**config.mk**
```make
export PLATFORM = ihp-sg13g2
export DESIGN_NAME = demux_1_8_reg
export DESIGN_NICKNAME = d
export VERILOG_FILES = /design/src/rtl/demux_1_8_reg.sv
export SDC_FILE = /design/constraint.sdc
export NUM_CORES = 1
export LEC_CHECK = 0
export ABC_CLOCK_PERIOD_IN_PS = 2900
export BUFFER_PORTS_ARGS = -buffer_cell sg13g2_buf_4
export CAP_MARGIN = 20
export CELL_PAD_IN_SITES_DETAIL_PLACEMENT = 1
export CELL_PAD_IN_SITES_GLOBAL_PLACEMENT = 1
export CORE_ASPECT_RATIO = 0.7
export CORE_MARGIN = 20
export CORE_UTILIZATION = 45
export DETAILED_ROUTE_END_ITERATION = 8
export PLACE_DENSITY_LB_ADDON = 0.1
export SETUP_SLACK_MARGIN = 0.05
export SLEW_MARGIN = 0
export SYNTH_ARGS = -nofsm -noshare
export SYNTH_HDL_FRONTEND = slang
export SYNTH_SLANG_ARGS = --single-unit
```
**constraint.sdc**
```tcl
create_clock -name clk -period 2.9 [get_ports clk]
set_clock_uncertainty 0.2 [all_clocks]
set_input_delay 0.435 -clock clk [delete_from_list [all_inputs] [get_ports clk]]
set_output_delay 0.435 -clock clk [all_outputs]
set_load 0.005 [all_outputs]
```
**src/rtl/demux_1_8_reg.sv**
```systemverilog
// Registered 1-to-NUM_OUT byte demultiplexer. Each lane has a one-entry holding register
// with its own valid/ready handshake, so a stalled lane blocks only beats addressed to it.
module demux_1_8_reg #(
    parameter int DATA_W  = 8,
    parameter int NUM_OUT = 8,
    parameter int SEL_W   = 3
) (
    input  logic                      clk,
    input  logic                      rst_n,
    input  logic                      in_valid,
    output logic                      in_ready,
    input  logic [DATA_W-1:0]         in_data,
    input  logic [SEL_W-1:0]          in_sel,
    output logic [NUM_OUT-1:0]        out_valid,
    input  logic [NUM_OUT-1:0]        out_ready,
    output logic [NUM_OUT*DATA_W-1:0] out_data,
    output logic [15:0]               acc_cnt,
    output logic [7:0]                drop_cnt,
    output logic                      sel_err
);

    localparam int SEL_N = 2 ** SEL_W;

    logic [SEL_N-1:0]   sel_ready;
    logic [NUM_OUT-1:0] sel_hit;
    logic [NUM_OUT-1:0] load;
    logic               accept;
    logic               sel_good;
    logic [15:0]        acc_cnt_reg;
    logic [7:0]         drop_cnt_reg;
    logic               sel_err_reg;

    // Unused select codes always accept so that bad beats are swallowed, never stalled.
    genvar gi;
    generate
        for (gi = 0; gi < SEL_N; gi++) begin : g_sel_ready
            if (gi < NUM_OUT) begin : g_lane
                assign sel_ready[gi] = ~out_valid[gi] | out_ready[gi];
            end else begin : g_unused
                assign sel_ready[gi] = 1'b1;
            end
        end
    endgenerate

    assign in_ready = sel_ready[in_sel];
    assign accept   = in_valid & in_ready;
    assign sel_good = |sel_hit;

    generate
        for (gi = 0; gi < NUM_OUT; gi++) begin : g_lane
            logic              valid_reg;
            logic [DATA_W-1:0] data_reg;

            assign sel_hit[gi] = (in_sel == SEL_W'(gi));
            assign load[gi]    = accept & sel_hit[gi];

            // A load wins over a drain on the same edge, giving full-rate back-to-back beats.
            always_ff @(posedge clk or negedge rst_n) begin
                if (!rst_n) begin
                    valid_reg <= 1'b0;
                    data_reg  <= '0;
                end else if (load[gi]) begin
                    valid_reg <= 1'b1;
                    data_reg  <= in_data;
                end else if (out_ready[gi]) begin
                    valid_reg <= 1'b0;
                end
            end

            assign out_valid[gi]                  = valid_reg;
            assign out_data[gi*DATA_W +: DATA_W]  = data_reg;
        end
    endgenerate

    always_ff @(posedge clk or negedge rst_n) begin
        if (!rst_n) begin
            acc_cnt_reg  <= '0;
            drop_cnt_reg <= '0;
            sel_err_reg  <= 1'b0;
        end else if (accept) begin
            if (sel_good) begin
                acc_cnt_reg <= acc_cnt_reg + 16'd1;
            end else begin
                if (drop_cnt_reg != 8'hFF) begin
                    drop_cnt_reg <= drop_cnt_reg + 8'd1;
                end
                sel_err_reg <= 1'b1;
            end
        end
    end

    assign acc_cnt  = acc_cnt_reg;
    assign drop_cnt = drop_cnt_reg;
    assign sel_err  = sel_err_reg;

endmodule

```
==> results by group, run 1 <==
Floorplanning
  • Core box area: 14,300 um^2
  • I/O pin cnt: 120
  • Num tapcells: 0
  • Die width: 186 um
  • Die height: 142 um
  • Core Rows: 26
  • Starting Density: 46.8%
  • Die area: 26,400 um^2

Cells and area
  • Nets: 426
  • Final instance area: 9080 um^2
  • Multi-input gate area: 2100 um^2
  • Flip-flop count of the largest register after layout: 64
  • Share of layout cells above drive strength 1: 32.4%
  • Register Area: 4310 um^2
  • P&R area growth vs syn: 35.7%
  • # fillers: 782
  • Non-Filler Instances: 410
  • # diodes: 0

Yosys
  • Synthesized area: 6690 um^2
  • Syn. warnings: 1
  • Mapped Cells: 267
  • Synth top area cells: dfrbpq_1 (64%), mux2_1 (18%), xnor2_1 (3.0%)
  • FF+latch count, synth: 88
  • Syn Area/Cell: 25.1 um^2
  • Post-synth top area share: 64.4%
  • Primary FF master, synth: dfrbpq_1
  • Seq/Total Area, Yosys: 64.4%
  • Distinct cells, synth: 25
  • Largest area contributor in the netlist: dfrbpq_1

Critical path
  • Most used cell, CP: buf_1
  • Critical Path AT: 1.63 ns
  • WS Path Type: in -> out
  • Crit path max fanout: 8
  • Cell Chain, Critical Path: buf_4, buf_1, nor2b_2, a221oi_1, a21oi_2, buf_1, buf_1, buf_4
  • Slowest-stage cell, CP: buf_1
  • Reg2Reg Depth: 9
  • Setup crit start kind: input pin
  • Crit path largest cell delay: 0.22 ns
  • CP required: 2.27 ns
  • Crit end category: output port

Timing
  • Slew margin rel.: 81.1%
  • Pins over their fanout limit: 1
  • WHS: 0.0822 ns
  • Maximum clock frequency: 0.441 GHz
  • Final period util: 78.3%
  • Final Slew Violations: 0
  • Setup_tns: 0 ns
  • Unrepaired setup endpoints after global routing: no
  • Slew @ Worst Pin: 0.475 ns
  • Setup violations, final: 0
  • Hold Violations, Final: 0
  • Worst Setup Slack, final: 0.631 ns
  • Tmin final: 2.27 ns

Clock network
  • Worst-case clock buffer depth: 2
  • H-tree level count: 4
  • Clk sinks: 88
  • Worst-skew pair later-pin latency: 0.29 ns
  • CTS root buffer: buf_8
  • Post-CTS Resized: 0
  • Postcts setup bufs: 0
  • CTS tree: built
  • Hold-fix buffers, CTS: 0
  • Clock Pin Slew Worst Setup and Hold Paths: 0.03 ns
  • CTS Buf Count: 17

Placement
  • Post-DP Area: 8280 um^2
  • Post-place setup slack: 0.569 ns
  • Gpl congestion: 0.523
  • DP HPWL: 11,700 um
  • Placed cells: 385
  • Port Buf Inserts: 110

Hold path
  • Hold depth: 1
  • Worst hold path class: reg -> reg

Global route
  • Vias in the first global route: 2,892
  • Largest net degree at the start of global routing: 17
  • Gr usage total: 8.01%
  • Initial antenna violation count: 0
  • Total congestion overflow: 0
  • First-pass GRT wire length: 22,700 um

Outcome
  • Status: complete, but fails checks
  • Failing checks: max-fanout violations

Detailed routing
  • DR iter-0 viols: 125
  • Via count: 2,486
  • Drt drc: 0
  • Drt total wl: 15,200 um
  • Final antenna-violating net count: 0
  • DR vias/cell: 6.06
  • Wire per inst: 37.1 um
  • DRT Pass-1 Iters: 4

Power and ir drop
  • PD cells: 430 nW/um^2
  • Peak VDD IR: 0.00363 V
  • Lkg Pwr: 376 nW

Flow run
  • Max cap viols: 0
-- synthesized netlist by cell type (all sizes together) (2+ instances only) --
| master | instances |
|---|---|
| a221oi | 2 |
| xnor2 | 14 |
| and2 | 8 |
| nor2b | 6 |
| buf | 29 |
| nand2b | 9 |
| mux2 | 65 |
| or2 | 2 |
| nand4 | 9 |
| o21ai | 2 |
| nand3 | 10 |
| dfrbpq | 88 |
| xor2 | 2 |
| nand2 | 9 |
| and4 | 6 |
-- worst max-delay path, delay by kind of cell --
kind                   cells  cell delay, ns
AO/OA/AOI/OAI              2            0.24
buffers and inverters      5            0.79
AND/OR/NAND/NOR            1            0.18
-- layout make-up --
| class | count | share of cell area, % |
|---|---|---|
| Clock inverter | 8 | 0.480 |
| Sequential cell | 88 | 47.5 |
| Multi-Input combinational cell | 149 | 23.1 |
| Tie cell | 9 | 0.720 |
| Timing Repair Buffer | 139 | 19.9 |
| Clock buffer | 17 | 8.26 |
-- report_power, final --
part | total, W | switching [W] | internal (W)
logic | 0.000572 | 0.000176 | 0.000396
clock network | 0.00121 | 0.000379 | 0.000833
registers | 0.00212 | 0.000126 | 0.00199
-- logic make-up after synthesis --
| group | after synthesis | synth area share, % |
|---|---|---|
| other | 1 | 0.108 |
| DFF | 88 | 64.4 |
| xor gates and xnor gates | 16 | 3.47 |
| and+or+nand+nor | 63 | 9.33 |
| AOI/OAI and AO/OA | 5 | 0.922 |
| buffers and inverters | 29 | 4.10 |
| muxes | 65 | 17.6 |
-- stage by stage --
step	power [W]	util, %
4_1_cts	0.00394	63.5
3_5_place_dp	0.00272	58.0
3_3_place_gp	0.00271	58.0
6_report	0.00390	63.5
5_1_grt	0.00404	63.5
2_1_floorplan	0.00228	-
-- metal layers --
layer	vias to the layer above	GRT usage (%)	routed length, um
Metal4	0	0	45
Metal1	1257	-	-
Metal5	-	0	0
Metal2	1214	18.8	7810
Metal3	15	13.8	7340
-- worst paths after layout --
kind                                           from               endpoint  slack (ns)
min in group asynchronous                     rst_n  g_lane[7].data_reg[1]        0.14
worst max-delay path                      in_sel[0]               in_ready        0.63
worst min register to register          acc_cnt[15]            acc_cnt[15]        0.08
worst max register to register  g_lane[7].valid_reg             acc_cnt[6]        1.03
worst min-delay path                    acc_cnt[15]            acc_cnt[15]        0.08
max in group asynchronous                     rst_n  g_lane[6].data_reg[3]        1.51
-- placed cells by master (no fill, tap or decap), drive strengths merged --
| cell | Yosys | layout |
|---|---|---|
| buf | 29 | 156 |
| dfrbpq | 88 | 88 |
| mux2 | 65 | 65 |
| xnor2 | 14 | 14 |
| nand3 | 10 | 10 |
| nand2b | 9 | 9 |
| nand4 | 9 | 9 |
| nand2 | 9 | 9 |
| tielo | 1 | 9 |
| and2 | 8 | 8 |
| inv | 0 | 8 |
| and4 | 6 | 6 |
| nor2b | 6 | 6 |
| a221oi | 2 | 2 |
| o21ai | 2 | 2 |
| xor2 | 2 | 2 |
| or2 | 2 | 2 |
| nor2 | 1 | 1 |
| nand3b | 1 | 1 |
| a21oi | 1 | 1 |
| nor3 | 1 | 1 |
| and3 | 1 | 1 |
Power figures use the tool's default switching activity.
==> run 2, diff against run 1 <==
Settings changed: ABC_CLOCK_PERIOD_IN_PS 2900 to 2100, CORE_UTILIZATION 45 to 42.
Clock period 2.9 ns to 2.1 ns, I/O delays scaled along.
==> results by group, run 2 (synthesized netlist as in run 1, its figures left out) <==
Power and ir drop
  • Lkg Pwr: 440 nW (+17%)
  • Internal cell power: 0.00445 W (+38%)
  • Sequential power share: 54.3% (about the same)
  • Logic pwr share: 14.6% (about the same)
  • Sw Pwr: 0.000925 W (+36%)
  • Peak VDD IR: 0.00709 V (+96%)
  • Clock share of power: 31.1% (about the same)
  • PD cells: 588 nW/um^2 (+37%)
  • Net Sw Frac: 17.2% (-0.24 points)

Critical path
  • Crit path max fanout: 8 (unchanged)
  • WS Path Type: reg -> out
  • CP required: 1.58 ns (-0.69 ns)
  • Cell Chain, Critical Path: nand2b_1, mux2_1, a221oi_1, a21oi_2, buf_1, buf_1, buf_4
  • Slowest-stage cell, CP: dfrbpq_1
  • Setup crit start kind: flip-flop
  • Crit path largest cell delay: 0.19 ns (-0.03 ns)
  • Most used cell, CP: buf_1
  • R2r setup slk: 0.44 ns (-0.59 ns)
  • Critical Path AT: 1.40 ns (-0.23 ns)
  • Crit end category: output port
  • Reg2Reg Depth: 7 (-2)

Placement
  • Placed cells: 391 (+1.6%)
  • Port Buf Inserts: 110 (unchanged)
  • Gpl congestion: 0.535 (+2.4%)
  • DP HPWL: 11,300 um (-3.6%)

Floorplanning
  • Starting Density: 43.6% (-3.2 points)
  • Num tapcells: 0 (unchanged)
  • Core Rows: 27 (+3.8%)
  • I/O pin cnt: 120 (unchanged)
  • Die width: 191 um (+2.8%)
  • Core box area: 15,300 um^2 (+7.3%)
  • Die height: 146 um (+2.5%)
  • Die area: 27,800 um^2 (+5.3%)

Clock network
  • CTS root buffer: buf_8
  • Hold-fix buffers, CTS: 0 (unchanged)
  • Postcts setup bufs: 0 (unchanged)
  • Worst-skew pair later-pin latency: 0.29 ns (about the same)
  • CTS Buf Count: 17 (unchanged)
  • Clock Pin Slew Worst Setup and Hold Paths: 0.03 ns (about the same)
  • CTS tree: built
  • Clk sinks: 88 (unchanged)
  • Post-CTS Resized: 0 (unchanged)
  • H-tree level count: 4 (unchanged)
  • Worst-case clock buffer depth: 2 (unchanged)

Flow run
  • Max cap viols: 0 (unchanged)

Cells and area
  • Most common cell after layout, fill and taps aside: buf_4
  • # diodes: 0 (unchanged)
  • Non-Filler Instances: 416 (+1.5%)
  • Flip-flop count of the largest register after layout: 64 (unchanged)
  • Commonest non-fill, non-tap cells in the layout: buf_4 (112), dfrbpq_1 (88), mux2_1 (65), buf_1 (28), buf_16 (16)
  • Share of layout cells above drive strength 1: 33.2% (+0.73 points)
  • # fillers: 843 (+7.8%)
  • P&R area growth vs syn: 36.9%
  • Nets: 432 (+1.4%)

Global route
  • First-pass GRT wire length: 21,900 um (-3.5%)
  • Initial antenna violation count: 0 (unchanged)
  • Total congestion overflow: 0 (unchanged)
  • Gr usage total: 7.17% (-0.84 points)
  • Largest net degree at the start of global routing: 17 (unchanged)
  • Vias in the first global route: 2,934 (+1.5%)

Timing
  • Setup violations, final: 0 (unchanged)
  • Final Slew Violations: 0 (unchanged)
  • Tmin final: 1.91 ns
  • Pins over their fanout limit: 1 (unchanged)
  • Slew margin rel.: 83.8% (+2.7 points)
  • Hold Violations, Final: 0 (unchanged)
  • Unrepaired setup endpoints after global routing: no
  • Setup_tns: 0 ns (unchanged)
  • Slew @ Worst Pin: 0.407 ns (-0.0682 ns)
  • Maximum clock frequency: 0.522 GHz
  • Final period util: 91.1%

Detailed routing
  • Wire per inst: 34.6 um (-6.7%)
  • Drt drc: 0 (unchanged)
  • DR vias/cell: 5.91 (-2.5%)
  • DRT Pass-1 Iters: 4 (unchanged)
  • Metal3 WL: 7330 um (-0.19%)
  • Via count: 2,460 (-1.0%)
  • Routed wl Metal4: 32 um (-29%)
  • DR iter-0 viols: 83 (-34%)
  • Drt total wl: 14,400 um (-5.3%)
  • Final antenna-violating net count: 0 (unchanged)
  • Metal2 Wirelength: 7020 um (-10%)

Hold path
  • Worst hold path class: in -> async

Outcome
  • Failing checks: max-fanout violations
  • Status: complete, but fails checks
run 2: changes by cell type in the layout (fill, tap and decap cells not counted), sizes merged:
cell / delta
buf: +6
run 2: final timing paths:
kind,startpoint,end
setup / recovery,g_lane[5].valid_reg,in_ready
hold / removal,rst_n,g_lane[3].data_reg[1]
setup reg to reg,g_lane[5].valid_reg,g_lane[0].data_reg[5]
hold reg to reg,acc_cnt[15],acc_cnt[15]
max in group asynchronous,rst_n,g_lane[1].data_reg[5]
min in group clk,in_data[6],g_lane[0].data_reg[6]
run 2: layout make-up:
class | count | area (um^2) | share of cell area [%]
clock inverter | 8 | 43.5 | 0.476
clock buffer | 17 | 749 | 8.18
tie | 9 | 65.3 | 0.713
sequential | 88 | 4310 | 47.1
timing repair buffer | 145 | 1890 | 20.6
multi-input combinational | 149 | 2100 | 22.9
run 2: stage by stage:
stage	setup WS (ns)	hold slack, ns	power [W]	cell area (um^2)	util (%)
2_1_floorplan	0.601	0.0635	0.00314	6750	-
3_3_place_gp	0.213	0.0687	0.00374	8360	54.5
3_5_place_dp	0.147	0.0739	0.00375	8360	54.5
4_1_cts	0.153	0.0118	0.00544	9160	59.7
5_1_grt	0.0505	0.0107	0.00557	9160	59.7
6_report	0.186	0.0271	0.00538	9160	59.7
run 2: per-layer routing:
metal   GRT usage [%]  part of all wire, %
Metal2           16.4                   49
Metal3           12.6                   51
Metal4              0                 0.22
Metal5              0                    0
run 2: power groups by stage:
| stage | logic [W] | registers (W) | clock network [W] |
|---|---|---|---|
| global route | 0.000860 | 0.00296 | 0.00175 |
| CTS | 0.000812 | 0.00293 | 0.00170 |
| global placement | 0.000792 | 0.00295 | 0 |
| floorplan | 0.000248 | 0.00290 | 0 |
| finish | 0.000786 | 0.00292 | 0.00167 |
| detailed placement | 0.000809 | 0.00295 | 0 |
run 2: worst max-delay path, delay by kind of cell (launching register included):
kind            cells  cell delay, ns
compound gates      2            0.28
buf+inv             3            0.43
flops               1            0.19
mux                 1            0.13
simple gates        1            0.09
